Note: the PDK is modified. The flow below ran on ASAP7 with modified .lib files, in which the cells' delays, pin capacitances and power were randomly rescaled. The results are therefore not those of the original ASAP7. The other PDK files (.lef, .gds, wire RC) are unchanged.

[config.mk]
export PLATFORM = asap7
export DESIGN_NAME = requan_ctrl_flat
export DESIGN_NICKNAME = d
export VERILOG_FILES = /design/src/rtl/requan_ctrl_if.sv /design/src/rtl/requan_ctrl.sv /design/src/flat_wrapper.sv
export SDC_FILE = /design/constraint.sdc
export NUM_CORES = 1
export LEC_CHECK = 0
export BUFFER_PORTS_ARGS = -buffer_cell BUFx2_ASAP7_75t_R
export CAP_MARGIN = 10
export CORE_ASPECT_RATIO = 1.2
export CORE_UTILIZATION = 60
export CORNER = WC
export CTS_CLUSTER_SIZE = 24
export DETAILED_ROUTE_END_ITERATION = 8
export MAX_ROUTING_LAYER = M5
export PLACE_DENSITY = 0.88
export SYNTH_ARGS = -nofsm -noshare
export SYNTH_HDL_FRONTEND = slang
export SYNTH_SLANG_ARGS = --single-unit
export WC_NLDM_LIB_FILES = /design/modified/asap7sc7p5t_AO_RVT_SS_nldm_211120.lib /design/modified/asap7sc7p5t_INVBUF_RVT_SS_nldm_220122.lib /design/modified/asap7sc7p5t_OA_RVT_SS_nldm_211120.lib /design/modified/asap7sc7p5t_SIMPLE_RVT_SS_nldm_211120.lib /design/modified/asap7sc7p5t_SEQ_RVT_SS_nldm_220123.lib
[constraint.sdc]
# times in ps, capacitances in fF
create_clock -name clk -period 3870 [get_ports clk]
set_clock_uncertainty 10 [all_clocks]
set_input_delay 967.5 -clock clk [delete_from_list [all_inputs] [get_ports clk]]
set_output_delay 967.5 -clock clk [all_outputs]
set_load 5 [all_outputs]
[src/rtl/requan_ctrl_if.sv]
// requan_ctrl_if: groups the sample stream, power-table and multiplier signals
// of the requantizer sequencer. The slave modport is the controller's view and
// the master modport is the surrounding datapath/environment view.
interface requan_ctrl_if #(
  parameter int unsigned ROM_AW = 10
);
  // Upstream sample stream
  logic              in_valid;
  logic              in_ready;
  logic [15:0]       in_is;
  logic [15:0]       gain_mant;
  logic [3:0]        gain_shift;
  // Power table
  logic [ROM_AW-1:0] rom_addr;
  logic [19:0]       rom_data;
  // Multiplier
  logic [15:0]       mult_a;
  logic [15:0]       mult_b;
  logic [15:0]       mult_in;
  // Downstream sample stream
  logic              out_valid;
  logic              out_ready;
  logic [15:0]       out_data;
  // Granule bookkeeping
  logic [9:0]        sample_idx;
  logic              granule_done;

  modport slave (
    input  in_valid, in_is, gain_mant, gain_shift, rom_data, mult_in, out_ready,
    output in_ready, rom_addr, mult_a, mult_b, out_valid, out_data, sample_idx,
           granule_done
  );

  modport master (
    output in_valid, in_is, gain_mant, gain_shift, rom_data, mult_in, out_ready,
    input  in_ready, rom_addr, mult_a, mult_b, out_valid, out_data, sample_idx,
           granule_done
  );
endinterface

[src/rtl/requan_ctrl.sv]
// requan_ctrl: sequences one Huffman-decoded sample at a time through the
// |is|^(4/3) power table and the external multiplier, applies exponent, gain
// shift and sign, and hands the 16-bit result downstream.
// Optional feature macro: REQUAN_SAT_EN (defined: saturate the result to
// 16 bits; undefined: keep the low 16 bits, two's-complement wrap).
module requan_ctrl #(
  parameter int unsigned ROM_AW      = 10,
  parameter int unsigned GRANULE_LEN = 576
) (
  input logic          clk,
  input logic          rst,
  requan_ctrl_if.slave bus
);

  typedef enum logic [1:0] {StIdle, StRom, StMul, StOut} state_e;

  localparam logic [15:0] RomMax  = 16'((32'd1 << ROM_AW) - 32'd1);
  localparam logic [9:0]  LastIdx = 10'(GRANULE_LEN - 1);

  state_e            state_q, state_d;
  logic              in_ready_q, in_ready_d;
  logic              sign_q, sign_d;
  logic              zero_q, zero_d;
  logic [15:0]       gain_mant_q, gain_mant_d;
  logic [3:0]        gain_shift_q, gain_shift_d;
  logic [ROM_AW-1:0] rom_addr_q, rom_addr_d;
  logic [15:0]       mult_b_q, mult_b_d;
  logic              out_valid_q, out_valid_d;
  logic [15:0]       out_data_q, out_data_d;
  logic [9:0]        sample_idx_q, sample_idx_d;
  logic              granule_done_q, granule_done_d;

  logic              accept;
  logic              out_hs;
  logic [15:0]       abs_is;
  logic [ROM_AW-1:0] addr_clamp;
  logic [3:0]        rom_exp;
  logic [15:0]       rom_mant;
  logic signed [31:0] p_ext;
  logic signed [31:0] p_shl;
  logic [15:0]       sample_out;
`ifdef REQUAN_SAT_EN
  logic signed [31:0] p_scaled;
  logic signed [31:0] p_signed;
`else
  logic [15:0]       p_low;
`endif

  assign rom_exp  = bus.rom_data[19:16];
  assign rom_mant = bus.rom_data[15:0];

  // in_ready_q gates acceptance so nothing is taken in the cycle reset releases.
  assign accept = (state_q == StIdle) && in_ready_q && bus.in_valid;
  assign out_hs = (state_q == StOut) && bus.out_ready;

  // Magnitude of the incoming sample, clamped to the last table entry.
  always_comb begin
    abs_is     = bus.in_is[15] ? (~bus.in_is + 16'd1) : bus.in_is;
    addr_clamp = (abs_is > RomMax) ? '1 : abs_is[ROM_AW-1:0];
  end

  // Scale the product by the table exponent and gain shift, then apply sign/zero.
  always_comb begin
    p_ext = {{16{bus.mult_in[15]}}, bus.mult_in};
    p_shl = p_ext <<< rom_exp;
`ifdef REQUAN_SAT_EN
    p_scaled = p_shl >>> gain_shift_q;
    p_signed = sign_q ? -p_scaled : p_scaled;
    if (zero_q) begin
      sample_out = '0;
    end else if (p_signed > 32'sd32767) begin
      sample_out = 16'h7fff;
    end else if (p_signed < -32'sd32768) begin
      sample_out = 16'h8000;
    end else begin
      sample_out = p_signed[15:0];
    end
`else
    // Only the low half survives, and negation of the low half needs no upper bits.
    p_low = 16'(p_shl >>> gain_shift_q);
    if (zero_q) begin
      sample_out = '0;
    end else begin
      sample_out = sign_q ? -p_low : p_low;
    end
`endif
  end

  // Next-state and next-output logic for the four-phase sample sequence.
  always_comb begin
    state_d        = state_q;
    sign_d         = sign_q;
    zero_d         = zero_q;
    gain_mant_d    = gain_mant_q;
    gain_shift_d   = gain_shift_q;
    rom_addr_d     = rom_addr_q;
    out_valid_d    = out_valid_q;
    out_data_d     = out_data_q;
    sample_idx_d   = sample_idx_q;
    granule_done_d = 1'b0;

    unique case (state_q)
      StIdle: begin
        if (accept) begin
          sign_d       = bus.in_is[15];
          zero_d       = (bus.in_is == 16'd0);
          gain_mant_d  = bus.gain_mant;
          gain_shift_d = bus.gain_shift;
          rom_addr_d   = addr_clamp;
          state_d      = StRom;
        end
      end
      StRom: begin
        state_d = StMul;
      end
      StMul: begin
        out_data_d  = sample_out;
        out_valid_d = 1'b1;
        state_d     = StOut;
      end
      StOut: begin
        if (out_hs) begin
          out_valid_d = 1'b0;
          state_d     = StIdle;
          if (sample_idx_q == LastIdx) begin
            sample_idx_d   = '0;
            granule_done_d = 1'b1;
          end else begin
            sample_idx_d = sample_idx_q + 10'd1;
          end
        end
      end
    endcase

    in_ready_d = (state_d == StIdle);
    // Gain operand is presented only while the table output is valid.
    mult_b_d   = (state_d == StMul) ? gain_mant_q : '0;
  end

  // State and output registers; reset abandons any sample in flight.
  always_ff @(posedge clk or posedge rst) begin
    if (rst) begin
      state_q        <= StIdle;
      in_ready_q     <= 1'b0;
      sign_q         <= 1'b0;
      zero_q         <= 1'b0;
      gain_mant_q    <= '0;
      gain_shift_q   <= '0;
      rom_addr_q     <= '0;
      mult_b_q       <= '0;
      out_valid_q    <= 1'b0;
      out_data_q     <= '0;
      sample_idx_q   <= '0;
      granule_done_q <= 1'b0;
    end else begin
      state_q        <= state_d;
      in_ready_q     <= in_ready_d;
      sign_q         <= sign_d;
      zero_q         <= zero_d;
      gain_mant_q    <= gain_mant_d;
      gain_shift_q   <= gain_shift_d;
      rom_addr_q     <= rom_addr_d;
      mult_b_q       <= mult_b_d;
      out_valid_q    <= out_valid_d;
      out_data_q     <= out_data_d;
      sample_idx_q   <= sample_idx_d;
      granule_done_q <= granule_done_d;
    end
  end

  assign bus.in_ready     = in_ready_q;
  assign bus.rom_addr     = rom_addr_q;
  // Table data only arrives in MUL, so this operand is a gated pass-through.
  assign bus.mult_a       = (state_q == StMul) ? rom_mant : '0;
  assign bus.mult_b       = mult_b_q;
  assign bus.out_valid    = out_valid_q;
  assign bus.out_data     = out_data_q;
  assign bus.sample_idx   = sample_idx_q;
  assign bus.granule_done = granule_done_q;

endmodule
[src/flat_wrapper.sv]
// flat-port wrapper written by rule: the top's interface ports become plain ports
module requan_ctrl_flat 
#(
  parameter int unsigned ROM_AW      = 10,
  parameter int unsigned GRANULE_LEN = 576
)
  (clk, rst, bus_in_valid, bus_in_is, bus_gain_mant, bus_gain_shift, bus_rom_data, bus_mult_in, bus_out_ready, bus_in_ready, bus_rom_addr, bus_mult_a, bus_mult_b, bus_out_valid, bus_out_data, bus_sample_idx, bus_granule_done);
  requan_ctrl_if #(.ROM_AW(ROM_AW)) bus_i ();
  input logic clk;
  input logic rst;
  input wire logic [$bits(bus_i.in_valid)-1:0] bus_in_valid;
  input wire logic [$bits(bus_i.in_is)-1:0] bus_in_is;
  input wire logic [$bits(bus_i.gain_mant)-1:0] bus_gain_mant;
  input wire logic [$bits(bus_i.gain_shift)-1:0] bus_gain_shift;
  input wire logic [$bits(bus_i.rom_data)-1:0] bus_rom_data;
  input wire logic [$bits(bus_i.mult_in)-1:0] bus_mult_in;
  input wire logic [$bits(bus_i.out_ready)-1:0] bus_out_ready;
  output wire logic [$bits(bus_i.in_ready)-1:0] bus_in_ready;
  output wire logic [$bits(bus_i.rom_addr)-1:0] bus_rom_addr;
  output wire logic [$bits(bus_i.mult_a)-1:0] bus_mult_a;
  output wire logic [$bits(bus_i.mult_b)-1:0] bus_mult_b;
  output wire logic [$bits(bus_i.out_valid)-1:0] bus_out_valid;
  output wire logic [$bits(bus_i.out_data)-1:0] bus_out_data;
  output wire logic [$bits(bus_i.sample_idx)-1:0] bus_sample_idx;
  output wire logic [$bits(bus_i.granule_done)-1:0] bus_granule_done;
  assign bus_i.in_valid = bus_in_valid;
  assign bus_i.in_is = bus_in_is;
  assign bus_i.gain_mant = bus_gain_mant;
  assign bus_i.gain_shift = bus_gain_shift;
  assign bus_i.rom_data = bus_rom_data;
  assign bus_i.mult_in = bus_mult_in;
  assign bus_i.out_ready = bus_out_ready;
  assign bus_in_ready = bus_i.in_ready;
  assign bus_rom_addr = bus_i.rom_addr;
  assign bus_mult_a = bus_i.mult_a;
  assign bus_mult_b = bus_i.mult_b;
  assign bus_out_valid = bus_i.out_valid;
  assign bus_out_data = bus_i.out_data;
  assign bus_sample_idx = bus_i.sample_idx;
  assign bus_granule_done = bus_i.granule_done;
  requan_ctrl #(.ROM_AW(ROM_AW), .GRANULE_LEN(GRANULE_LEN)) u_core (.clk(clk), .rst(rst), .bus(bus_i));
endmodule
[asap7_excerpts/config.mk]
# Excerpt of asap7/config.mk
# A value set with ?= is a default, which the design's own settings replace.
export DONT_USE_CELLS          = *x1p*_ASAP7* *xp*_ASAP7*
export DONT_USE_CELLS          += SDF* ICG*
export IO_PLACER_H             ?= M4
export IO_PLACER_V             ?= M5
export PLACE_DENSITY ?= 0.60
export MIN_ROUTING_LAYER       ?= M2
export MIN_CLK_ROUTING_LAYER   ?= M4
export MAX_ROUTING_LAYER       ?= M7
[asap7_excerpts/tech.lef]
# Excerpt of asap7/lef/asap7_tech_1x_201209.lef
LAYER M1
  TYPE ROUTING ;
  DIRECTION VERTICAL ;
  PITCH 0.036 ;
  WIDTH 0.018 ;
END M1
LAYER M2
  TYPE ROUTING ;
  DIRECTION HORIZONTAL ;
  WIDTH 0.018 ;
  PITCH 0.045 0.036 ;
END M2
LAYER M3
  TYPE ROUTING ;
  DIRECTION VERTICAL ;
  PITCH 0.036 ;
  WIDTH 0.018 ;
END M3
LAYER M4
  TYPE ROUTING ;
  DIRECTION HORIZONTAL ;
  PITCH 0.048 ;
  WIDTH 0.024 ;
END M4
LAYER M5
  TYPE ROUTING ;
  DIRECTION VERTICAL ;
  PITCH 0.048 ;
  WIDTH 0.024 ;
END M5
LAYER M6
  TYPE ROUTING ;
  DIRECTION HORIZONTAL ;
  PITCH 0.064 ;
  WIDTH 0.032 ;
END M6
LAYER M7
  TYPE ROUTING ;
  DIRECTION VERTICAL ;
  PITCH 0.064 ;
  WIDTH 0.032 ;
  TYPE ROUTING ;
  DIRECTION VERTICAL ;
END M7
# Excerpt of asap7/lef/asap7sc7p5t_28_R_1x_220121a.lef
SITE asap7sc7p5t
  CLASS CORE ;
  SIZE 0.054 BY 0.270 ;
END asap7sc7p5t
[asap7_excerpts/setRC.tcl]
# Excerpt of asap7/setRC.tcl
# Resistance in kohm and capacitance in fF, per um of wire. Final timing uses extracted values instead.
set_layer_rc -layer M2 -resistance 4.62311E-02 -capacitance 1.84542E-01
set_layer_rc -layer M3 -resistance 3.63251E-02 -capacitance 1.53955E-01
set_layer_rc -layer M4 -resistance 2.03083E-02 -capacitance 1.89434E-01
set_layer_rc -layer M5 -resistance 1.93005E-02 -capacitance 1.71593E-01
set_layer_rc -layer M6 -resistance 1.18619E-02 -capacitance 1.76146E-01
set_layer_rc -layer M7 -resistance 1.25311E-02 -capacitance 1.47030E-01
set_wire_rc -signal -resistance 3.23151E-02 -capacitance 1.73323E-01
set_wire_rc -clock -resistance 5.13971E-02 -capacitance 1.44549E-01
[asap7_excerpts/modified/cells.lib]
/* Modified .lib (not the original ASAP7 values) */
/* Excerpt of the modified library that the flow read. Cells: for some kinds of gate, the type with
   the most instances after synthesis (run 1). Some cells of the worst setup path after layout (run
   1) are included. Delay tables are given for some arcs of that path, cut to the rows and columns
   near its slews and loads. Where several tables fit an arc's edges, the slowest sets its delay;
   tables that set no delay on this path are left out. The other tables are samples, cut to their
   first index points. Units and nominal conditions, the same in each file, are given once. Other
   cells, attributes and tables are omitted. */
/* /design/modified/asap7sc7p5t_AO_RVT_SS_nldm_211120.lib (modified) */
library (asap7sc7p5t_AO_RVT_SS_nldm_211120) {
  delay_model : table_lookup;
  capacitive_load_unit (1,ff);
  leakage_power_unit : "1pW";
  time_unit : "1ps";
  voltage_unit : "1V";
  nom_voltage : 0.63;
  lu_table_template (delay_template_7x7_x1) {
    variable_1 : input_net_transition;
    variable_2 : total_output_net_capacitance;
  }
  cell (AO21x1_ASAP7_75t_R) {
    area : 0.08748;
    leakage_power () {
      value : 2935.85;
    }
    pin (Y) {
      direction : output;
      function : "(A1 * A2) + (B)";
    }
    pin (A1) {
      direction : input;
      capacitance : 0.565957;
    }
    pin (A2) {
      direction : input;
      capacitance : 0.581077;
    }
    pin (B) {
      direction : input;
      capacitance : 0.582055;
    }
  }
  cell (AO21x2_ASAP7_75t_R) {
    area : 0.10206;
    pin (Y) {
      direction : output;
      function : "(A1 * A2) + (B)";
      timing () {
        related_pin : "A1";
        timing_sense : positive_unate;
        timing_type : combinational;
        cell_fall (delay_template_7x7_x1) {
          index_1 ("20, 40, 80");
          index_2 ("1.44, 2.88, 5.76");
          values ( \
            "49.6038, 56.0588, 66.5994", \
            "57.3083, 63.9455, 74.174", \
            "70.3558, 76.981, 87.6801" \
          );
        }
      }
    }
    pin (A1) {
      direction : input;
      capacitance : 0.566448;
    }
    pin (A2) {
      direction : input;
      capacitance : 0.582655;
    }
    pin (B) {
      direction : input;
      capacitance : 0.583317;
    }
  }
}
/* /design/modified/asap7sc7p5t_INVBUF_RVT_SS_nldm_220122.lib (modified) */
library (asap7sc7p5t_INVBUF_RVT_SS_nldm_211120) {
  lu_table_template (delay_template_7x7_x1) {
    variable_1 : input_net_transition;
    variable_2 : total_output_net_capacitance;
  }
  cell (BUFx2_ASAP7_75t_R) {
    area : 0.0729;
    leakage_power () {
      value : 4545.02;
    }
    pin (Y) {
      direction : output;
      function : "A";
    }
    pin (A) {
      direction : input;
      capacitance : 0.42546;
    }
  }
  cell (BUFx3_ASAP7_75t_R) {
    area : 0.08748;
    pin (Y) {
      direction : output;
      function : "A";
      timing () {
        related_pin : "A";
        timing_sense : positive_unate;
        timing_type : combinational;
        cell_rise (delay_template_7x7_x1) {
          index_1 ("80, 160, 320");
          index_2 ("23.04, 46.08");
          values ( \
            "138.643, 213.161", \
            "160.046, 234.236", \
            "189.179, 263.589" \
          );
        }
      }
    }
    pin (A) {
      direction : input;
      capacitance : 0.493674;
    }
  }
  cell (INVx1_ASAP7_75t_R) {
    area : 0.04374;
    leakage_power () {
      value : 862.733;
    }
    pin (Y) {
      direction : output;
      function : "!A";
      timing () {
        related_pin : "A";
        timing_sense : negative_unate;
        timing_type : combinational;
        cell_rise (delay_template_7x7_x1) {
          index_1 ("5, 10, 20");
          index_2 ("0.72, 1.44, 2.88");
          values ( \
            "10.6316, 15.6469, 25.5502", \
            "12.5249, 17.5749, 27.4895", \
            "16.2747, 21.4308, 31.3677" \
          );
        }
      }
    }
    pin (A) {
      direction : input;
      capacitance : 0.659793;
    }
  }
}
/* /design/modified/asap7sc7p5t_OA_RVT_SS_nldm_211120.lib (modified) */
library (asap7sc7p5t_OA_RVT_SS_nldm_211120) {
  lu_table_template (delay_template_7x7_x1) {
    variable_1 : input_net_transition;
    variable_2 : total_output_net_capacitance;
  }
  power_lut_template (power_template_7x7_x1) {
    variable_1 : input_transition_time;
    variable_2 : total_output_net_capacitance;
  }
  cell (OA211x2_ASAP7_75t_R) {
    area : 0.11664;
    pin (Y) {
      direction : output;
      function : "(A1 * B * C) + (A2 * B * C)";
      timing () {
        related_pin : "C";
        timing_sense : positive_unate;
        timing_type : combinational;
        when : "(A1 * A2 * B)";
        cell_fall (delay_template_7x7_x1) {
          index_1 ("40, 80");
          index_2 ("1.44, 2.88");
          values ( \
            "68.3554, 74.6748", \
            "83.5631, 89.8027" \
          );
        }
      }
    }
    pin (A1) {
      direction : input;
      capacitance : 0.565647;
    }
    pin (A2) {
      direction : input;
      capacitance : 0.601754;
    }
    pin (B) {
      direction : input;
      capacitance : 0.456178;
    }
    pin (C) {
      direction : input;
      capacitance : 0.468945;
    }
  }
  cell (OA21x2_ASAP7_75t_R) {
    area : 0.10206;
    leakage_power () {
      value : 3743.52;
    }
    pin (Y) {
      direction : output;
      function : "(A1 * B) + (A2 * B)";
      internal_power () {
        related_pin : "B";
        when : "(!A1 * A2)";
        rise_power (power_template_7x7_x1) {
          index_1 ("5, 10");
          index_2 ("1.44, 2.88");
          values ( \
            "0.172067, 0.179626", \
            "0.16966, 0.176952" \
          );
        }
      }
    }
    pin (A1) {
      direction : input;
      capacitance : 0.641256;
    }
    pin (A2) {
      direction : input;
      capacitance : 0.678655;
    }
    pin (B) {
      direction : input;
      capacitance : 0.66451;
    }
  }
}
/* /design/modified/asap7sc7p5t_SIMPLE_RVT_SS_nldm_211120.lib (modified) */
library (asap7sc7p5t_SIMPLE_RVT_SS_nldm_211120) {
  lu_table_template (delay_template_7x7_x1) {
    variable_1 : input_net_transition;
    variable_2 : total_output_net_capacitance;
  }
  power_lut_template (power_template_7x7_x1) {
    variable_1 : input_transition_time;
    variable_2 : total_output_net_capacitance;
  }
  cell (AND3x1_ASAP7_75t_R) {
    area : 0.08748;
    leakage_power () {
      value : 2548.18;
    }
    pin (Y) {
      direction : output;
      function : "(A * B * C)";
    }
    pin (A) {
      direction : input;
      capacitance : 0.460881;
    }
    pin (B) {
      direction : input;
      capacitance : 0.429352;
    }
    pin (C) {
      direction : input;
      capacitance : 0.428688;
    }
  }
  cell (AND5x2_ASAP7_75t_R) {
    area : 0.2916;
    pin (Y) {
      direction : output;
      function : "(A * B * C * D * E)";
      timing () {
        related_pin : "A";
        timing_sense : positive_unate;
        timing_type : combinational;
        cell_fall (delay_template_7x7_x1) {
          index_1 ("80, 160, 320");
          index_2 ("5.76, 11.52");
          values ( \
            "75.1378, 91.5466", \
            "93.3276, 110.24", \
            "117.198, 135.345" \
          );
        }
      }
    }
    pin (A) {
      direction : input;
      capacitance : 0.781884;
    }
    pin (B) {
      direction : input;
      capacitance : 0.743487;
    }
    pin (C) {
      direction : input;
      capacitance : 0.766345;
    }
    pin (D) {
      direction : input;
      capacitance : 0.740867;
    }
    pin (E) {
      direction : input;
      capacitance : 0.729179;
    }
  }
  cell (NAND2x1_ASAP7_75t_R) {
    area : 0.08748;
    leakage_power () {
      value : 1203.48;
    }
    pin (Y) {
      direction : output;
      function : "(!A) + (!B)";
      internal_power () {
        related_pin : "B";
        rise_power (power_template_7x7_x1) {
          index_1 ("5, 10");
          index_2 ("0.72, 1.44, 2.88");
          values ( \
            "0.173414, 0.178838, 0.182784", \
            "0.166292, 0.173084, 0.177788" \
          );
        }
      }
    }
    pin (A) {
      direction : input;
      capacitance : 0.961895;
    }
    pin (B) {
      direction : input;
      capacitance : 0.961422;
    }
  }
  cell (NAND2x2_ASAP7_75t_R) {
    area : 0.1458;
    pin (Y) {
      direction : output;
      function : "(!A) + (!B)";
      timing () {
        related_pin : "A";
        timing_sense : negative_unate;
        timing_type : combinational;
        cell_fall (delay_template_7x7_x1) {
          index_1 ("160, 320");
          index_2 ("1.44, 2.88, 5.76");
          values ( \
            "30.4702, 38.8258, 51.6479", \
            "35.5541, 47.621, 66.3969" \
          );
        }
      }
    }
    pin (A) {
      direction : input;
      capacitance : 1.86287;
    }
    pin (B) {
      direction : input;
      capacitance : 1.98739;
    }
  }
  cell (NOR2x1_ASAP7_75t_R) {
    area : 0.08748;
    leakage_power () {
      value : 2759.16;
    }
    pin (Y) {
      direction : output;
      function : "(!A * !B)";
      timing () {
        related_pin : "A";
        timing_sense : negative_unate;
        timing_type : combinational;
        cell_rise (delay_template_7x7_x1) {
          index_1 ("5, 10, 20");
          index_2 ("0.72, 1.44");
          values ( \
            "23.0088, 30.6814", \
            "25.7017, 33.4313", \
            "30.3636, 38.151" \
          );
        }
      }
    }
    pin (A) {
      direction : input;
      capacitance : 0.808576;
    }
    pin (B) {
      direction : input;
      capacitance : 0.821862;
    }
  }
  cell (OR3x1_ASAP7_75t_R) {
    area : 0.08748;
    leakage_power () {
      value : 1333.93;
    }
    pin (Y) {
      direction : output;
      function : "(A) + (B) + (C)";
      timing () {
        related_pin : "B";
        timing_sense : positive_unate;
        timing_type : combinational;
        cell_fall (delay_template_7x7_x1) {
          index_1 ("20, 40");
          index_2 ("2.88, 5.76, 11.52");
          values ( \
            "110.107, 138.487, 190.851", \
            "118.028, 146.438, 198.775" \
          );
        }
      }
    }
    pin (A) {
      direction : input;
      capacitance : 0.488769;
    }
    pin (B) {
      direction : input;
      capacitance : 0.454704;
    }
    pin (C) {
      direction : input;
      capacitance : 0.455167;
    }
  }
  cell (TIEHIx1_ASAP7_75t_R) {
    area : 0.04374;
    leakage_power () {
      value : 2.1329;
    }
    pin (H) {
      direction : output;
      function : "1";
    }
  }
  cell (XNOR2x2_ASAP7_75t_R) {
    area : 0.16038;
    leakage_power () {
      value : 4165.55;
    }
    pin (Y) {
      direction : output;
      function : "(A * B) + (!A * !B)";
    }
    pin (A) {
      direction : input;
      capacitance : 0.839038;
    }
    pin (B) {
      direction : input;
      capacitance : 0.798676;
    }
  }
  cell (XOR2x2_ASAP7_75t_R) {
    area : 0.16038;
    pin (Y) {
      direction : output;
      function : "(A * !B) + (!A * B)";
      timing () {
        related_pin : "B";
        timing_sense : negative_unate;
        timing_type : combinational;
        when : "A";
        cell_rise (delay_template_7x7_x1) {
          index_1 ("40, 80");
          index_2 ("1.44, 2.88, 5.76");
          values ( \
            "109.079, 119.938, 138.715", \
            "127.105, 137.937, 156.746" \
          );
        }
      }
    }
    pin (A) {
      direction : input;
      capacitance : 0.787947;
    }
    pin (B) {
      direction : input;
      capacitance : 0.838075;
    }
  }
}
/* /design/modified/asap7sc7p5t_SEQ_RVT_SS_nldm_220123.lib (modified) */
library (asap7sc7p5t_SEQ_RVT_SS_nldm_220123) {
  lu_table_template (delay_template_7x7) {
    variable_1 : input_net_transition;
    variable_2 : total_output_net_capacitance;
  }
  power_lut_template (passive_power_template_7x1) {
    variable_1 : input_transition_time;
  }
  cell (DFFASRHQNx1_ASAP7_75t_R) {
    area : 0.37908;
    leakage_power () {
      value : 9330.23;
    }
    pin (QN) {
      direction : output;
      function : "IQN";
      timing () {
        related_pin : "CLK";
        timing_sense : non_unate;
        timing_type : rising_edge;
        cell_rise (delay_template_7x7) {
          index_1 ("5, 10, 20");
          index_2 ("0.72, 1.44");
          values ( \
            "103.313, 114.452", \
            "105.837, 116.996", \
            "110.931, 122.101" \
          );
        }
      }
    }
    pin (CLK) {
      direction : input;
      capacitance : 0.412283;
      internal_power () {
        when : "(!D * !RESETN * !SETN * !QN)";
        rise_power (passive_power_template_7x1) {
          index_1 ("5, 10");
          values ( \
            "0.396941, 0.394002" \
          );
        }
      }
    }
    pin (D) {
      direction : input;
      capacitance : 0.50142;
    }
    pin (RESETN) {
      direction : input;
      capacitance : 0.668824;
    }
    pin (SETN) {
      direction : input;
      capacitance : 0.975089;
    }
    ff (IQN,IQNN) {
      clear : "!SETN";
      clocked_on : "CLK";
      next_state : "!D";
      preset : "!RESETN";
    }
  }
}
(results with the modified .lib)
Word-level counts from Yosys, hierarchy flattened

Cells that the tools add are included.

Shift-type cells: 2
Bitwise logic cells: 1
$add $sub $neg: 3
Magnitude comparators: 1
Muxes and demuxes: 15
Reductions and logical operators: 10
Equality and inequality tests: 6

Operator list:

| kind                  | count |
|---|---|
| $mux 16               | 5 |
| $sshl 16x4->32        | 1 |
| $sshr 32x4->16        | 1 |
| $mux 10               | 2 |
| $add 16x1->16 const B | 1 |
| $gt 16x10->1 const B  | 1 |
| $logic_not 16->1      | 1 |
| $neg 16->16           | 1 |
| $not 16->16           | 1 |
| $add 10x1->10 const B | 1 |
| $eq 10x10->1 const B  | 1 |
| $pmux 2 s4            | 1 |
| $eq 2x2->1 const B    | 3 |
| $reduce_and 2->1      | 3 |
| $logic_not 2->1       | 2 |
| $mux 1                | 4 |
| $mux 2                | 2 |
| $logic_and 1x1->1     | 3 |
| $eq 2x1->1 const B    | 1 |
| $ne 2x1->1 const B    | 1 |
| $pmux 1 s2            | 1 |
| $reduce_bool 2->1     | 1 |

Output and inout bits: 71
Word-level logic and storage cells: 50
Register bits after elaboration: 79
Bits of input ports: 76

Longest topological paths before layout

Gate-level depths: netlist (run 1).

Depth after elaboration: 7
Mapped depth: 15
Gate-level depth less buffers: 11

Worst setup path before layout (run 1)

Ideal clock, no wire load.

Path kind: input-to-output
From: input port bus_rom_data[0]
To: output port bus_mult_a[0]
Arrival time: 1,038.2 ps
Path buffers: 0
Cell stages on the path: 1
Setup slack: 1,854.3 ps
Path through: AND3x1

Cells in the longest elaborated chain, start to end: 1

Ends and longest elaborated chain:

| element         | RTL line           | text |
|---|---|---|
| start, declared | flat_wrapper.sv:15 | `input wire logic [$bits(bus_i.rom_data)-1:0] bus_rom_data;` |
| $mux 16         | requan_ctrl.sv:174 | `assign bus.mult_a = (state_q == StMul) ? rom_mant : '0;` |
| end, declared   | flat_wrapper.sv:20 | `output wire logic [$bits(bus_i.mult_a)-1:0] bus_mult_a;` |

Every way passes these cells.

Final worst setup path (run 1)

From: input port bus_rom_data[17]
To: register u_core.out_data_q[6] (netlist: u_core.bus.out_data[6])

Cells in the longest elaborated chain, start to end: 5

Ends and longest elaborated chain:

| element              | RTL line           | text |
|---|---|---|
| $sshl 16x4->32 (*)   | requan_ctrl.sv:65  | `p_shl = p_ext <<< rom_exp;` |
| $sshr 32x4->16 (*)   | requan_ctrl.sv:80  | `p_low = 16'(p_shl >>> gain_shift_q);` |
| $neg 16->16          | requan_ctrl.sv:84  | `sample_out = sign_q ? -p_low : p_low;` |
| $mux 16 (*)          | requan_ctrl.sv:84  |  |
| $mux 16 (*)          | requan_ctrl.sv:81  | `if (zero_q) begin` |
| end signal, assigned | requan_ctrl.sv:165 | `out_data_q <= out_data_d;` |
| end, declared        | requan_ctrl.sv:29  | `logic [15:0] out_data_q, out_data_d;` |

Every way passes the cells marked *; elsewhere a longest branch is shown, timed or not.
A chain may end at the register's enable or synchronous reset.

Cells and area after synthesis (run 1), for the excerpt's cell types

Cells by type:

| library cell     | count | total area (um^2) |
|---|---|---|
| INVx1            | 89    | 3.893 |
| DFFASRHQNx1      | 79    | 29.947 |
| NAND2x1          | 69    | 6.036 |
| OA21x2           | 68    | 6.940 |
| BUFx2            | 55    | 4.010 |
| OR3x1            | 51    | 4.461 |
| OA211x2          | 46    | 5.365 |
| AND3x1           | 43    | 3.762 |
| AO21x1           | 38    | 3.324 |
| NOR2x1           | 38    | 3.324 |
| XNOR2x2          | 16    | 2.566 |
| XOR2x2           | 7     | 1.123 |
| BUFx3            | 5     | 0.437 |
| NAND2x2          | 2     | 0.292 |
| AO21x2           | 2     | 0.204 |
| AND5x2           | 1     | 0.292 |
| TIEHIx1          | 1     | 0.044 |
| other types (27) | 240   | 31.682 |
| total            | 850   | 107.702 |

Cell delays on the worst setup path of the routed design (run 1)

Extracted parasitics: loads include the wires, and delays are computed at the effective capacitance, not at the whole load.

Path kind: input-to-reg
Arrival at the input port: 967.5 ps

Arcs:

| library cell | pins    | transitions  | wire delay to the input (ps) | input transition (ps) | fanout | load (fF) | arc delay (ps) |
|---|---|---|---|---|---|---|---|
| BUFx4        | A to Y  | rise to rise | 0.0                          | 0.1                   | 40     | 30.25     | 116.8 |
| BUFx3        | A to Y  | rise to rise | 5.6                          | 185.5                 | 27     | 25.66     | 170.8 |
| NAND2x2      | A to Y  | rise to fall | 4.6                          | 205.1                 | 5      | 3.68      | 45.2 |
| OA211x2      | C to Y  | fall to fall | 0.1                          | 53.6                  | 2      | 1.05      | 71.8 |
| OR3x1        | B to Y  | fall to fall | 0.1                          | 26.6                  | 5      | 4.11      | 124.6 |
| AO33x2       | B2 to Y | fall to fall | 0.5                          | 102.3                 | 4      | 3.33      | 116.4 |
| OR2x2        | B to Y  | fall to fall | 0.6                          | 47.1                  | 2      | 1.34      | 85.0 |
| AO32x1       | B2 to Y | fall to fall | 0.1                          | 31.9                  | 1      | 0.86      | 62.9 |
| OR4x1        | C to Y  | fall to fall | 0.1                          | 27.6                  | 6      | 5.30      | 164.9 |
| AND5x2       | A to Y  | fall to fall | 1.1                          | 128.8                 | 6      | 5.89      | 86.4 |
| AO21x2       | A1 to Y | fall to fall | 0.4                          | 45.0                  | 5      | 5.11      | 73.2 |
| XOR2x2       | B to Y  | fall to rise | 0.4                          | 47.6                  | 1      | 0.69      | 106.8 |
| AO22x2       | B2 to Y | rise to rise | 0.1                          | 28.0                  | 1      | 0.55      | 41.6 |

Arrival time: 2,247.8 ps
Required time: 3,967.0 ps
Setup slack: 1,719.2 ps

(results with the modified .lib)
==> flow_summary.toml, run 1 <==
[synthesis]
synth_xor_area_share_pct = 3.59
ys_ff_latch = 79
synth_warnings = 1
synth_comb_area_leader = "compound AO/OA/AOI/OAI gates"
synthCells = 850
syn_avg_cell_area_um2 = 0.127
synth_simple_gate_area_share_pct = 24.8
ys_seq_area_share_pct = 27.8
yosys.cell_types.count = 44
syn_area_um2 = 108
synth_adder_area_share_pct = 0
synth-compound-area-share_pct = 35.8

[grt]
gr-total-overflow = 0
grt_pass1_vias = 7828
grt_start_max_net_pins = 50
grt_pass1_wl_um = 3810
grtUsageTotal_pct = 16.0

[worst_setup_path]
crit_arrival_ps = 2248
worstSetupStartpointType = "primary input"
cp_max_fo = 40
end_kind = "flop"
crit_type = "in -> reg"
worstPathRequired_ps = 3967

[outcome]
outcome = "finished, final reports clean"

[floorplan]
die_w_um = 14.2
die_height_um = 16.7
io_pins = 147
coreArea_um2 = 178
rows = 54
initial_utilization_pct = 60.5
dieArea_um2 = 237

[job]
maxCapViolations = 0

[detailed_routing]
antenna_left = 0
wl_um = 2420
first_iter_violations = 304
drc = 0
wire_per_inst_um = 2.10
drtPass1Iterations = 4
via_per_inst = 7.78
dr_total_vias = 8949

[timing]
fin_crit_ps = 2151
hold_viol = 0
fmax_mhz = 465
hold_ws_ps = 105
finalMaxSlewViolations = 0
slew_headroom_pct = 15.0
grt_setup_unrepaired = "false"
finalCritPeriodShare_pct = 55.6
fin_setup_tns_ps = 0
setup_viol = 0
worstMarginPinSlew_ps = 272

[layout]
layout.cells.non_filler = 1150
nFillCells = 950
utilization_pct = 69.4
regArea_um2 = 29.9
multi_input_area_um2 = 69.1
diodes = 0
layout.nets = 1113
drive_gt1_share_pct = 41.9
synthToLayoutAreaGrowth_pct = 14.7

[cts]
htree_num_levels = 3
clock_sinks = 79
clkTransAtPathRegs_ps = 62
clk_path_buf_depth = 2
numCtsBuffers = 9
cts_resized = 0
cts_hold_buffers = 0
cts_setup_buffers = 0
cts_tree = "built"
clk-insertion-delay-late_ps = 147
root_buffer = "BUFx4"

[placed_design]
io_buffer_count = 146
dp.final_hpwl_um = 1900
gp_congestion = 0.706
dpl.cell_count = 1134

[power]
finalPower_uw = 216
powerDensity_mw_per_mm2 = 1750
cellLeakagePower_nw = 2150
ir_drop_v = 0.000696

[worst_hold_path]
hp-class = "reg -> reg"
==> cell usage in the layout (no fill, tap or decap), drive strengths merged, types with 8 or more instances in the layout <==
| master | netlist | routed |
|---|---|---|
| AOI22 | 13 | 13 |
| AO32 | 15 | 15 |
| AO31 | 10 | 10 |
| TIEHI | 1 | 79 |
| OA211 | 46 | 46 |
| OA21 | 68 | 68 |
| OR2 | 22 | 22 |
| OA31 | 14 | 14 |
| NOR2 | 38 | 38 |
| XNOR2 | 17 | 17 |
| OAI21 | 16 | 16 |
| AO211 | 8 | 8 |
| INV | 89 | 94 |
| OR4 | 12 | 12 |
| DFFASRHQN | 79 | 79 |
| AND4 | 9 | 9 |
| AND2 | 40 | 40 |
| AOI21 | 8 | 8 |
| AO221 | 9 | 9 |
| AO22 | 25 | 25 |
| BUF | 62 | 170 |
| AO21 | 40 | 40 |
| OR3 | 51 | 51 |
| AND3 | 43 | 43 |
| OA33 | 8 | 8 |
| NAND2 | 71 | 71 |
==> flip-flops by register name (all words and copies together) (netlist names) <==
| signal | count |
|---|---|
| u_core.bus.mult_b | 16 |
| u_core.bus.out_data | 16 |
| u_core.gain_mant_q | 16 |
| u_core.bus.rom_addr | 10 |
| u_core.bus.sample_idx | 10 |
| u_core.gain_shift_q | 4 |
| u_core.state_q | 2 |
| u_core.bus.granule_done | 1 |
| u_core.bus.in_ready | 1 |
| u_core.bus.out_valid | 1 |
| u_core.sign_q | 1 |
| u_core.zero_q | 1 |
==> metal layers <==
| layer | track usage, % | wire length [um] |
|---|---|---|
| M4 | 2.23 | 261 |
| M6 | - | 0 |
| M3 | 26.3 | 1250 |
| M2 | 27.1 | 770 |
| M5 | 4.02 | 133 |
| M7 | - | 0 |
==> synth_stat cells, drive strengths merged <==
library cell  count  area [um2]
AO211             8        1.87
OR4              12        1.22
AND5              3       0.525
AO31             10        2.33
XNOR2            17        2.74
NOR2             38        3.32
TIEHI             1      0.0437
BUF              62        4.71
OA33              8        1.17
OA31             14        3.06
AND2             40        3.50
OR5               1       0.117
AO21             40        3.53
AO221             9        1.31
OAI22             5       0.729
OR2              22        1.92
AO33              6       0.875
XOR2              7        1.12
OA21             68        6.94
AND3             43        3.76
OA22              7        1.02
OA221             1       0.233
AND4              9       0.919
AOI211            1       0.175
OR3              51        4.46
AOI21             8       0.933
NAND2            71        6.33
AO22             25        3.30
NAND3             4       0.642
INV              89        3.89
OA211            46        5.37
AO32             15        1.75
DFFASRHQN        79        29.9
AOI22            13        1.90
OAI21            16        1.87
OA222             1       0.175
==> critical path, stage by stage <==
cell	delay [ps]
BUFx4	117
BUFx3	171
NAND2x2	45
OA211x2	72
OR3x1	125
AO33x2	116
OR2x2	85
AO32x1	63
OR4x1	165
AND5x2	86
AO21x2	73
XOR2x2	107
AO22x2	42
==> report_power, final <==
group	internal, mW	leakage [nW]	switching [mW]
Sequential	0.0564	449	0.00585
Clock	0.00914	59.5	0.00691
Combinational	0.0721	1640	0.0631
==> final timing paths <==
| path | cells past startpoint | start | slack [ps] | to |
|---|---|---|---|---|
| min in group asynchronous | 2 | rst | 843 | u_core.bus.mult_b[0]$_DFF_PP0_ |
| max in group asynchronous | 3 | rst | 2755 | u_core.bus.out_data[10]$_DFFE_PP0P_ |
| worst min register to register | 1 | u_core.bus.rom_addr[4]$_DFFE_PP0P_ | 105 | u_core.bus.rom_addr[4]$_DFFE_PP0P_ |
| worst min-delay path | 1 | u_core.bus.rom_addr[4]$_DFFE_PP0P_ | 105 | u_core.bus.rom_addr[4]$_DFFE_PP0P_ |
| worst max register to register | 10 | u_core.gain_shift_q[1]$_DFFE_PP0P_ | 2588 | u_core.bus.out_data[6]$_DFFE_PP0P_ |
| worst max-delay path | 13 | bus_rom_data[17] | 1719 | u_core.bus.out_data[6]$_DFFE_PP0P_ |
==> through the flow <==
| step | setup WS, ps | instance area, um2 |
|---|---|---|
| floorplan | 1854 | 111 |
| global placement | 1595 | 122 |
| detailed placement | 1578 | 122 |
| CTS | 1740 | 124 |
| global route | 1705 | 124 |
| finish | 1719 | 124 |
==> kinds of logic (layout without fill, tap and decap cells) <==
family	count (synthesis)	count (layout)
AOI/OAI and AO/OA	301	301
and+or+nand+nor	294	294
buffers and inverters	151	265
DFF	79	79
xor gates and xnor gates	24	24
other	1	79
==> area by class of cell <==
type,count,area share (%)
clock buffers,10,0.956
clock inverters,6,0.590
inverters,89,3.18
multi-input cells,619,56.0
flip-flops and latches,79,24.2
well taps,108,2.55
tie cells,79,2.80
repair buffers,160,9.73
(Power assumes the default switching activity.)
==> inputs of run 2 (changes only) <==
--- a/config.mk
+++ b/config.mk
@@ -8,12 +8,12 @@
 export BUFFER_PORTS_ARGS = -buffer_cell BUFx2_ASAP7_75t_R
 export CAP_MARGIN = 10
 export CORE_ASPECT_RATIO = 1.2
-export CORE_UTILIZATION = 60
+export CORE_UTILIZATION = 52
 export CORNER = WC
 export CTS_CLUSTER_SIZE = 24
 export DETAILED_ROUTE_END_ITERATION = 8
 export MAX_ROUTING_LAYER = M5
-export PLACE_DENSITY = 0.88
+export PLACE_DENSITY = 0.81
 export SYNTH_ARGS = -nofsm -noshare
 export SYNTH_HDL_FRONTEND = slang
 export SYNTH_SLANG_ARGS = --single-unit
==> constraint.sdc (replaced) <==
# times in ps, capacitances in fF
create_clock -name clk -period 1860 [get_ports clk]
set_clock_uncertainty 10 [all_clocks]
set_input_delay 465 -clock clk [delete_from_list [all_inputs] [get_ports clk]]
set_output_delay 465 -clock clk [all_outputs]
set_load 5 [all_outputs]
(results with the modified .lib)
==> flow_summary.toml, run 2 (synthesis gave the netlist of run 1 again) <==
[timing]
hold_viol = 0
fin_crit_ps = 1584
fmax_mhz = 631
fin_setup_tns_ps = 0
setup_viol = 0
grt_setup_unrepaired = "false"
worstMarginPinSlew_ps = 263
slew_headroom_pct = 17.9
setup_slack_ps = 276
finalCritPeriodShare_pct = 85.2
finalMaxSlewViolations = 0

[worst_setup_path]
end_kind = "flop"
worstSetupStartpointType = "primary input"
cp_max_fo = 27
worstPathRequired_ps = 1958
cpPeakStageDelay_ps = 161
crit_path_top_delay_cell = "OR4x1"
path_cells = "BUFx2, INVx1, OA211x2, OR3x1, AO33x2, OR2x2, AO32x1, OR4x1, AND5x2, AO21x2, XOR2x2, AO22x2"
crit_arrival_ps = 1682
crit_type = "in -> reg"

[power]
p_comb_share_pct = 63.6
clkPwrFrac_pct = 7.7
seq_power_share_pct = 28.7
powerDensity_mw_per_mm2 = 3620
p_int_uw = 287
ir_drop_v = 0.00135
netSwitchingFraction_pct = 35.3
finalPower_uw = 447
cellLeakagePower_nw = 2160
power.switching_uw = 158

[placed_design]
io_buffer_count = 146
placed_cell_area_um2 = 122
dp_slack_ps = 127
gp_congestion = 0.689
dpl.cell_count = 1143
dp.final_hpwl_um = 1930

[detailed_routing]
first_iter_violations = 218
wl_um = 2420
drc = 0
dr_total_vias = 8851
wire_per_inst_um = 2.09
via_per_inst = 7.64
drtPass1Iterations = 4
antenna_left = 0

[grt]
gr-total-overflow = 0
grtUsageTotal_pct = 13.9
grt_start_max_net_pins = 49
grt_pass1_wl_um = 3850
grt_pass1_vias = 7945

[layout]
drive_gt1_share_pct = 42.0
layout.nets = 1114
layout.cells.non_filler = 1159
diodes = 0
mostFrequentLayoutCells = "145 x BUFx2, 88 x INVx1, 79 x DFFASRHQNx1, 79 x TIEHIx1, 69 x NAND2x1"
stdcell_area_um2 = 124
final_common_cell = "BUFx2"
synthToLayoutAreaGrowth_pct = 14.9

[floorplan]
io_pins = 147
die_height_um = 17.8
coreArea_um2 = 205
initial_utilization_pct = 52.6
die_w_um = 15.1
rows = 58
dieArea_um2 = 269

[cts]
clk_path_buf_depth = 2
cts_tree = "built"
root_buffer = "BUFx4"
clk-insertion-delay-late_ps = 149
htree_num_levels = 3
numCtsBuffers = 9
cts_resized = 0
clkTransAtPathRegs_ps = 66
clock_sinks = 79
cts_hold_buffers = 0
cts_setup_buffers = 0

[worst_hold_path]
hp-class = "reg -> reg"

[outcome]
outcome = "finished, final reports clean"

[job]
maxCapViolations = 0
-- run 2: cell count changes in the layout (fill, tap and decap cells not counted) --
| cell | before | now |
|---|---|---|
| INVx4 | 2 | 1 |
| CKINVDCx5p33 | 1 | 0 |
| INVx5 | 1 | 2 |
| INVx6 | 0 | 2 |
| INVx2 | 1 | 0 |
| BUFx3 | 12 | 13 |
-- run 2: final cells by class --
class	instances	area, um2
Clock buffer	10	1.18
Clock inverter	6	0.598
Fill cell	1103	80.9
Inverter	89	3.92
Multi-Input combinational cell	619	69.1
Sequential cell	79	29.9
Tap cell	116	3.38
Tie cell	79	3.46
Timing Repair Buffer	161	12.1
-- run 2: worst paths after layout --
check                                                   start                                    to  slack, ps  cells after the start
max                                          bus_rom_data[16]    u_core.bus.out_data[6]$_DFFE_PP0P_        276                     12
min in group asynchronous                                 rst  u_core.bus.sample_idx[6]$_DFFE_PP0P_        335                      2
max in group asynchronous                                 rst    u_core.bus.out_data[1]$_DFFE_PP0P_       1239                      3
min reg2reg                u_core.bus.rom_addr[5]$_DFFE_PP0P_    u_core.bus.rom_addr[5]$_DFFE_PP0P_        106                      1
max reg2reg                u_core.gain_shift_q[1]$_DFFE_PP0P_    u_core.bus.out_data[6]$_DFFE_PP0P_        566                     12
min                        u_core.bus.rom_addr[5]$_DFFE_PP0P_    u_core.bus.rom_addr[5]$_DFFE_PP0P_        106                      1
-- run 2: through the flow --
stage          hold slack (ps)  utilization, %
6_report                   106            60.4
5_1_grt                    108            60.4
4_1_cts                    106            60.4
3_5_place_dp               108            59.6
3_3_place_gp               107            59.6
2_1_floorplan              100               -
-- run 2: power groups by stage --
| stage | logic [mW] | clock network [mW] | registers, mW |
|---|---|---|---|
| 2_1_floorplan | 0.242 | 0 | 0.130 |
| 3_3_place_gp | 0.281 | 0 | 0.131 |
| 3_5_place_dp | 0.283 | 0 | 0.131 |
| 4_1_cts | 0.284 | 0.0347 | 0.129 |
| 5_1_grt | 0.295 | 0.0360 | 0.130 |
| 6_report | 0.285 | 0.0344 | 0.128 |
-- run 2: critical path: cells and delay by family --
| family | cells | cell delay (ps) |
|---|---|---|
| AND/OR/NAND/NOR | 4 | 450 |
| AO/OA/AOI/OAI | 5 | 397 |
| buffers and inverters | 2 | 251 |
| XOR/XNOR | 1 | 107 |
-- run 2: metal layers --
| metal | wire length [um] | GRT usage, % | vias up |
|---|---|---|---|
| M1 | - | - | 3374 |
| M2 | 804 | 22.7 | 4758 |
| M4 | 212 | 1.85 | 121 |
| M6 | 0 | - | 0 |
| M5 | 103 | 2.90 | 0 |
| M7 | 0 | - | - |
| M3 | 1300 | 24.1 | 598 |
==> inputs of run 3 (changes only) <==
==> constraint.sdc (replaced) <==
# times in ps, capacitances in fF
create_clock -name clk -period 1860 [get_ports clk]
set_clock_uncertainty 10 [all_clocks]
set_input_delay 372 -clock clk [delete_from_list [all_inputs] [get_ports clk]]
set_output_delay 372 -clock clk [all_outputs]
set_load 5 [all_outputs]
(results with the modified .lib)
==> flow_summary.toml, run 3 (synthesis gave the netlist of run 1 again) <==
[outcome]
outcome = "finished, final reports clean"

[cts]
cts_hold_buffers = 0
cts_setup_buffers = 0
cts_resized = 0
clkTransAtPathRegs_ps = 65
clock_sinks = 79
root_buffer = "BUFx4"
htree_num_levels = 3
numCtsBuffers = 9
cts_tree = "built"
clk_path_buf_depth = 2
clk-insertion-delay-late_ps = 147

[detailed_routing]
wire_per_inst_um = 2.10
drtPass1Iterations = 4
drc = 0
dr_total_vias = 8781
first_iter_violations = 291
wl_um = 2430
via_per_inst = 7.57
antenna_left = 0

[layout]
layout.nets = 1115
diodes = 0
stdcell_area_um2 = 124
mostFrequentLayoutCells = "145 x BUFx2, 88 x INVx1, 79 x DFFASRHQNx1, 79 x TIEHIx1, 69 x NAND2x1"
drive_gt1_share_pct = 42.0
nFillCells = 1092
final_common_cell = "BUFx2"
synthToLayoutAreaGrowth_pct = 15.1

[worst_setup_path]
cp_max_fo = 21
ff2ff_path_depth = 12
worstPathRequired_ps = 1956
crit_type = "in -> reg"
end_kind = "flop"
worstSetupStartpointType = "primary input"
crit_arrival_ps = 1580

[timing]
fin_setup_tns_ps = 0
finalMaxSlewViolations = 0
fmax_mhz = 674
grt_setup_unrepaired = "false"
setup_viol = 0
setup_slack_ps = 376
fin_crit_ps = 1484
worstMarginPinSlew_ps = 267
slew_headroom_pct = 16.7
finalCritPeriodShare_pct = 79.8
hold_viol = 0

[placed_design]
io_buffer_count = 146
dp_slack_ps = 239
gp_congestion = 0.669
placed_cell_area_um2 = 122
dp.final_hpwl_um = 1930

[worst_hold_path]
hold_depth = 1
hp-class = "reg -> reg"

[power]
netSwitchingFraction_pct = 35.3
power.switching_uw = 158
p_comb_share_pct = 63.6
p_int_uw = 288
cellLeakagePower_nw = 2160
powerDensity_mw_per_mm2 = 3610
seq_power_share_pct = 28.7
finalPower_uw = 448
ir_drop_v = 0.00127
clkPwrFrac_pct = 7.7

[job]
maxCapViolations = 0

[grt]
grt_pass1_wl_um = 3810
grt_pass1_vias = 7838
grt_start_max_net_pins = 51
grtUsageTotal_pct = 13.9
gr-total-overflow = 0

[floorplan]
io_pins = 147
coreArea_um2 = 205
initial_utilization_pct = 52.6
die_w_um = 15.1
dieArea_um2 = 269
rows = 58
die_height_um = 17.8
[run 3: changes by cell type in the layout (fill, tap and decap cells not counted), sizes merged]
cell     before  now
BUF         171  172
CKINVDC       0    1
INV          95   94
[run 3: routing by layer]
metal  vias to the layer above  wire length (um)  global-route usage [%]
M1                        3376                 -                       -
M2                        4686               806                    22.4
M3                         590              1330                    24.1
M4                         129               202                    1.79
M5                           0                99                    2.99
M6                           0                 0                       -
M7                           -                 0                       -
[run 3: stage by stage]
stage | hold WS (ps) | utilization (%) | std cells
after CTS | 106 | 60.6 | 1160
after global placement | 107 | 59.6 | 1144
final | 105 | 60.6 | 1160
after detailed placement | 108 | 59.6 | 1144
after floorplan | 100 | - | 928
after global routing | 107 | 60.6 | 1160
[run 3: final timing paths]
check,from,end,slack [ps]
max in group asynchronous,rst,u_core.bus.out_data[2]$_DFFE_PP0P_,1326
min reg2reg,u_core.bus.rom_addr[5]$_DFFE_PP0P_,u_core.bus.rom_addr[5]$_DFFE_PP0P_,105
max,bus_rom_data[18],u_core.bus.out_data[6]$_DFFE_PP0P_,376
min in group asynchronous,rst,u_core.bus.granule_done$_DFF_PP0_,244
min,u_core.bus.rom_addr[5]$_DFFE_PP0P_,u_core.bus.rom_addr[5]$_DFFE_PP0P_,105
max reg2reg,u_core.gain_shift_q[1]$_DFFE_PP0P_,u_core.bus.out_data[6]$_DFFE_PP0P_,560
[run 3: final cells by class]
cell class	instances	area, um2	area share (%)
clock buffer	10	1.18	0.952
clock inverter	6	0.802	0.647
inverter	89	3.92	3.16
multi-input combinational	619	69.1	55.7
sequential	79	29.9	24.2
tap	116	3.38	2.73
tie	79	3.46	2.79
timing repair buffer	162	12.2	9.83
[run 3: critical path: stages]
cell and delay, ps:
BUFx2 99, INVx1 129, OA211x2 109, OR3x1 129
AO33x2 115, OR2x2 85, AO32x1 61, OR4x1 163
AND5x2 86, AO21x2 73, XOR2x2 108, AO22x2 42
[run 3: power groups by stage]
stage               Clock (mW)  Combinational (mW)  Sequential [mW]
CTS                     0.0347               0.284            0.129
finish                  0.0344               0.285            0.129
global route            0.0361               0.295            0.130
detailed placement           0               0.284            0.131
global placement             0               0.282            0.131
floorplan                    0               0.242            0.130
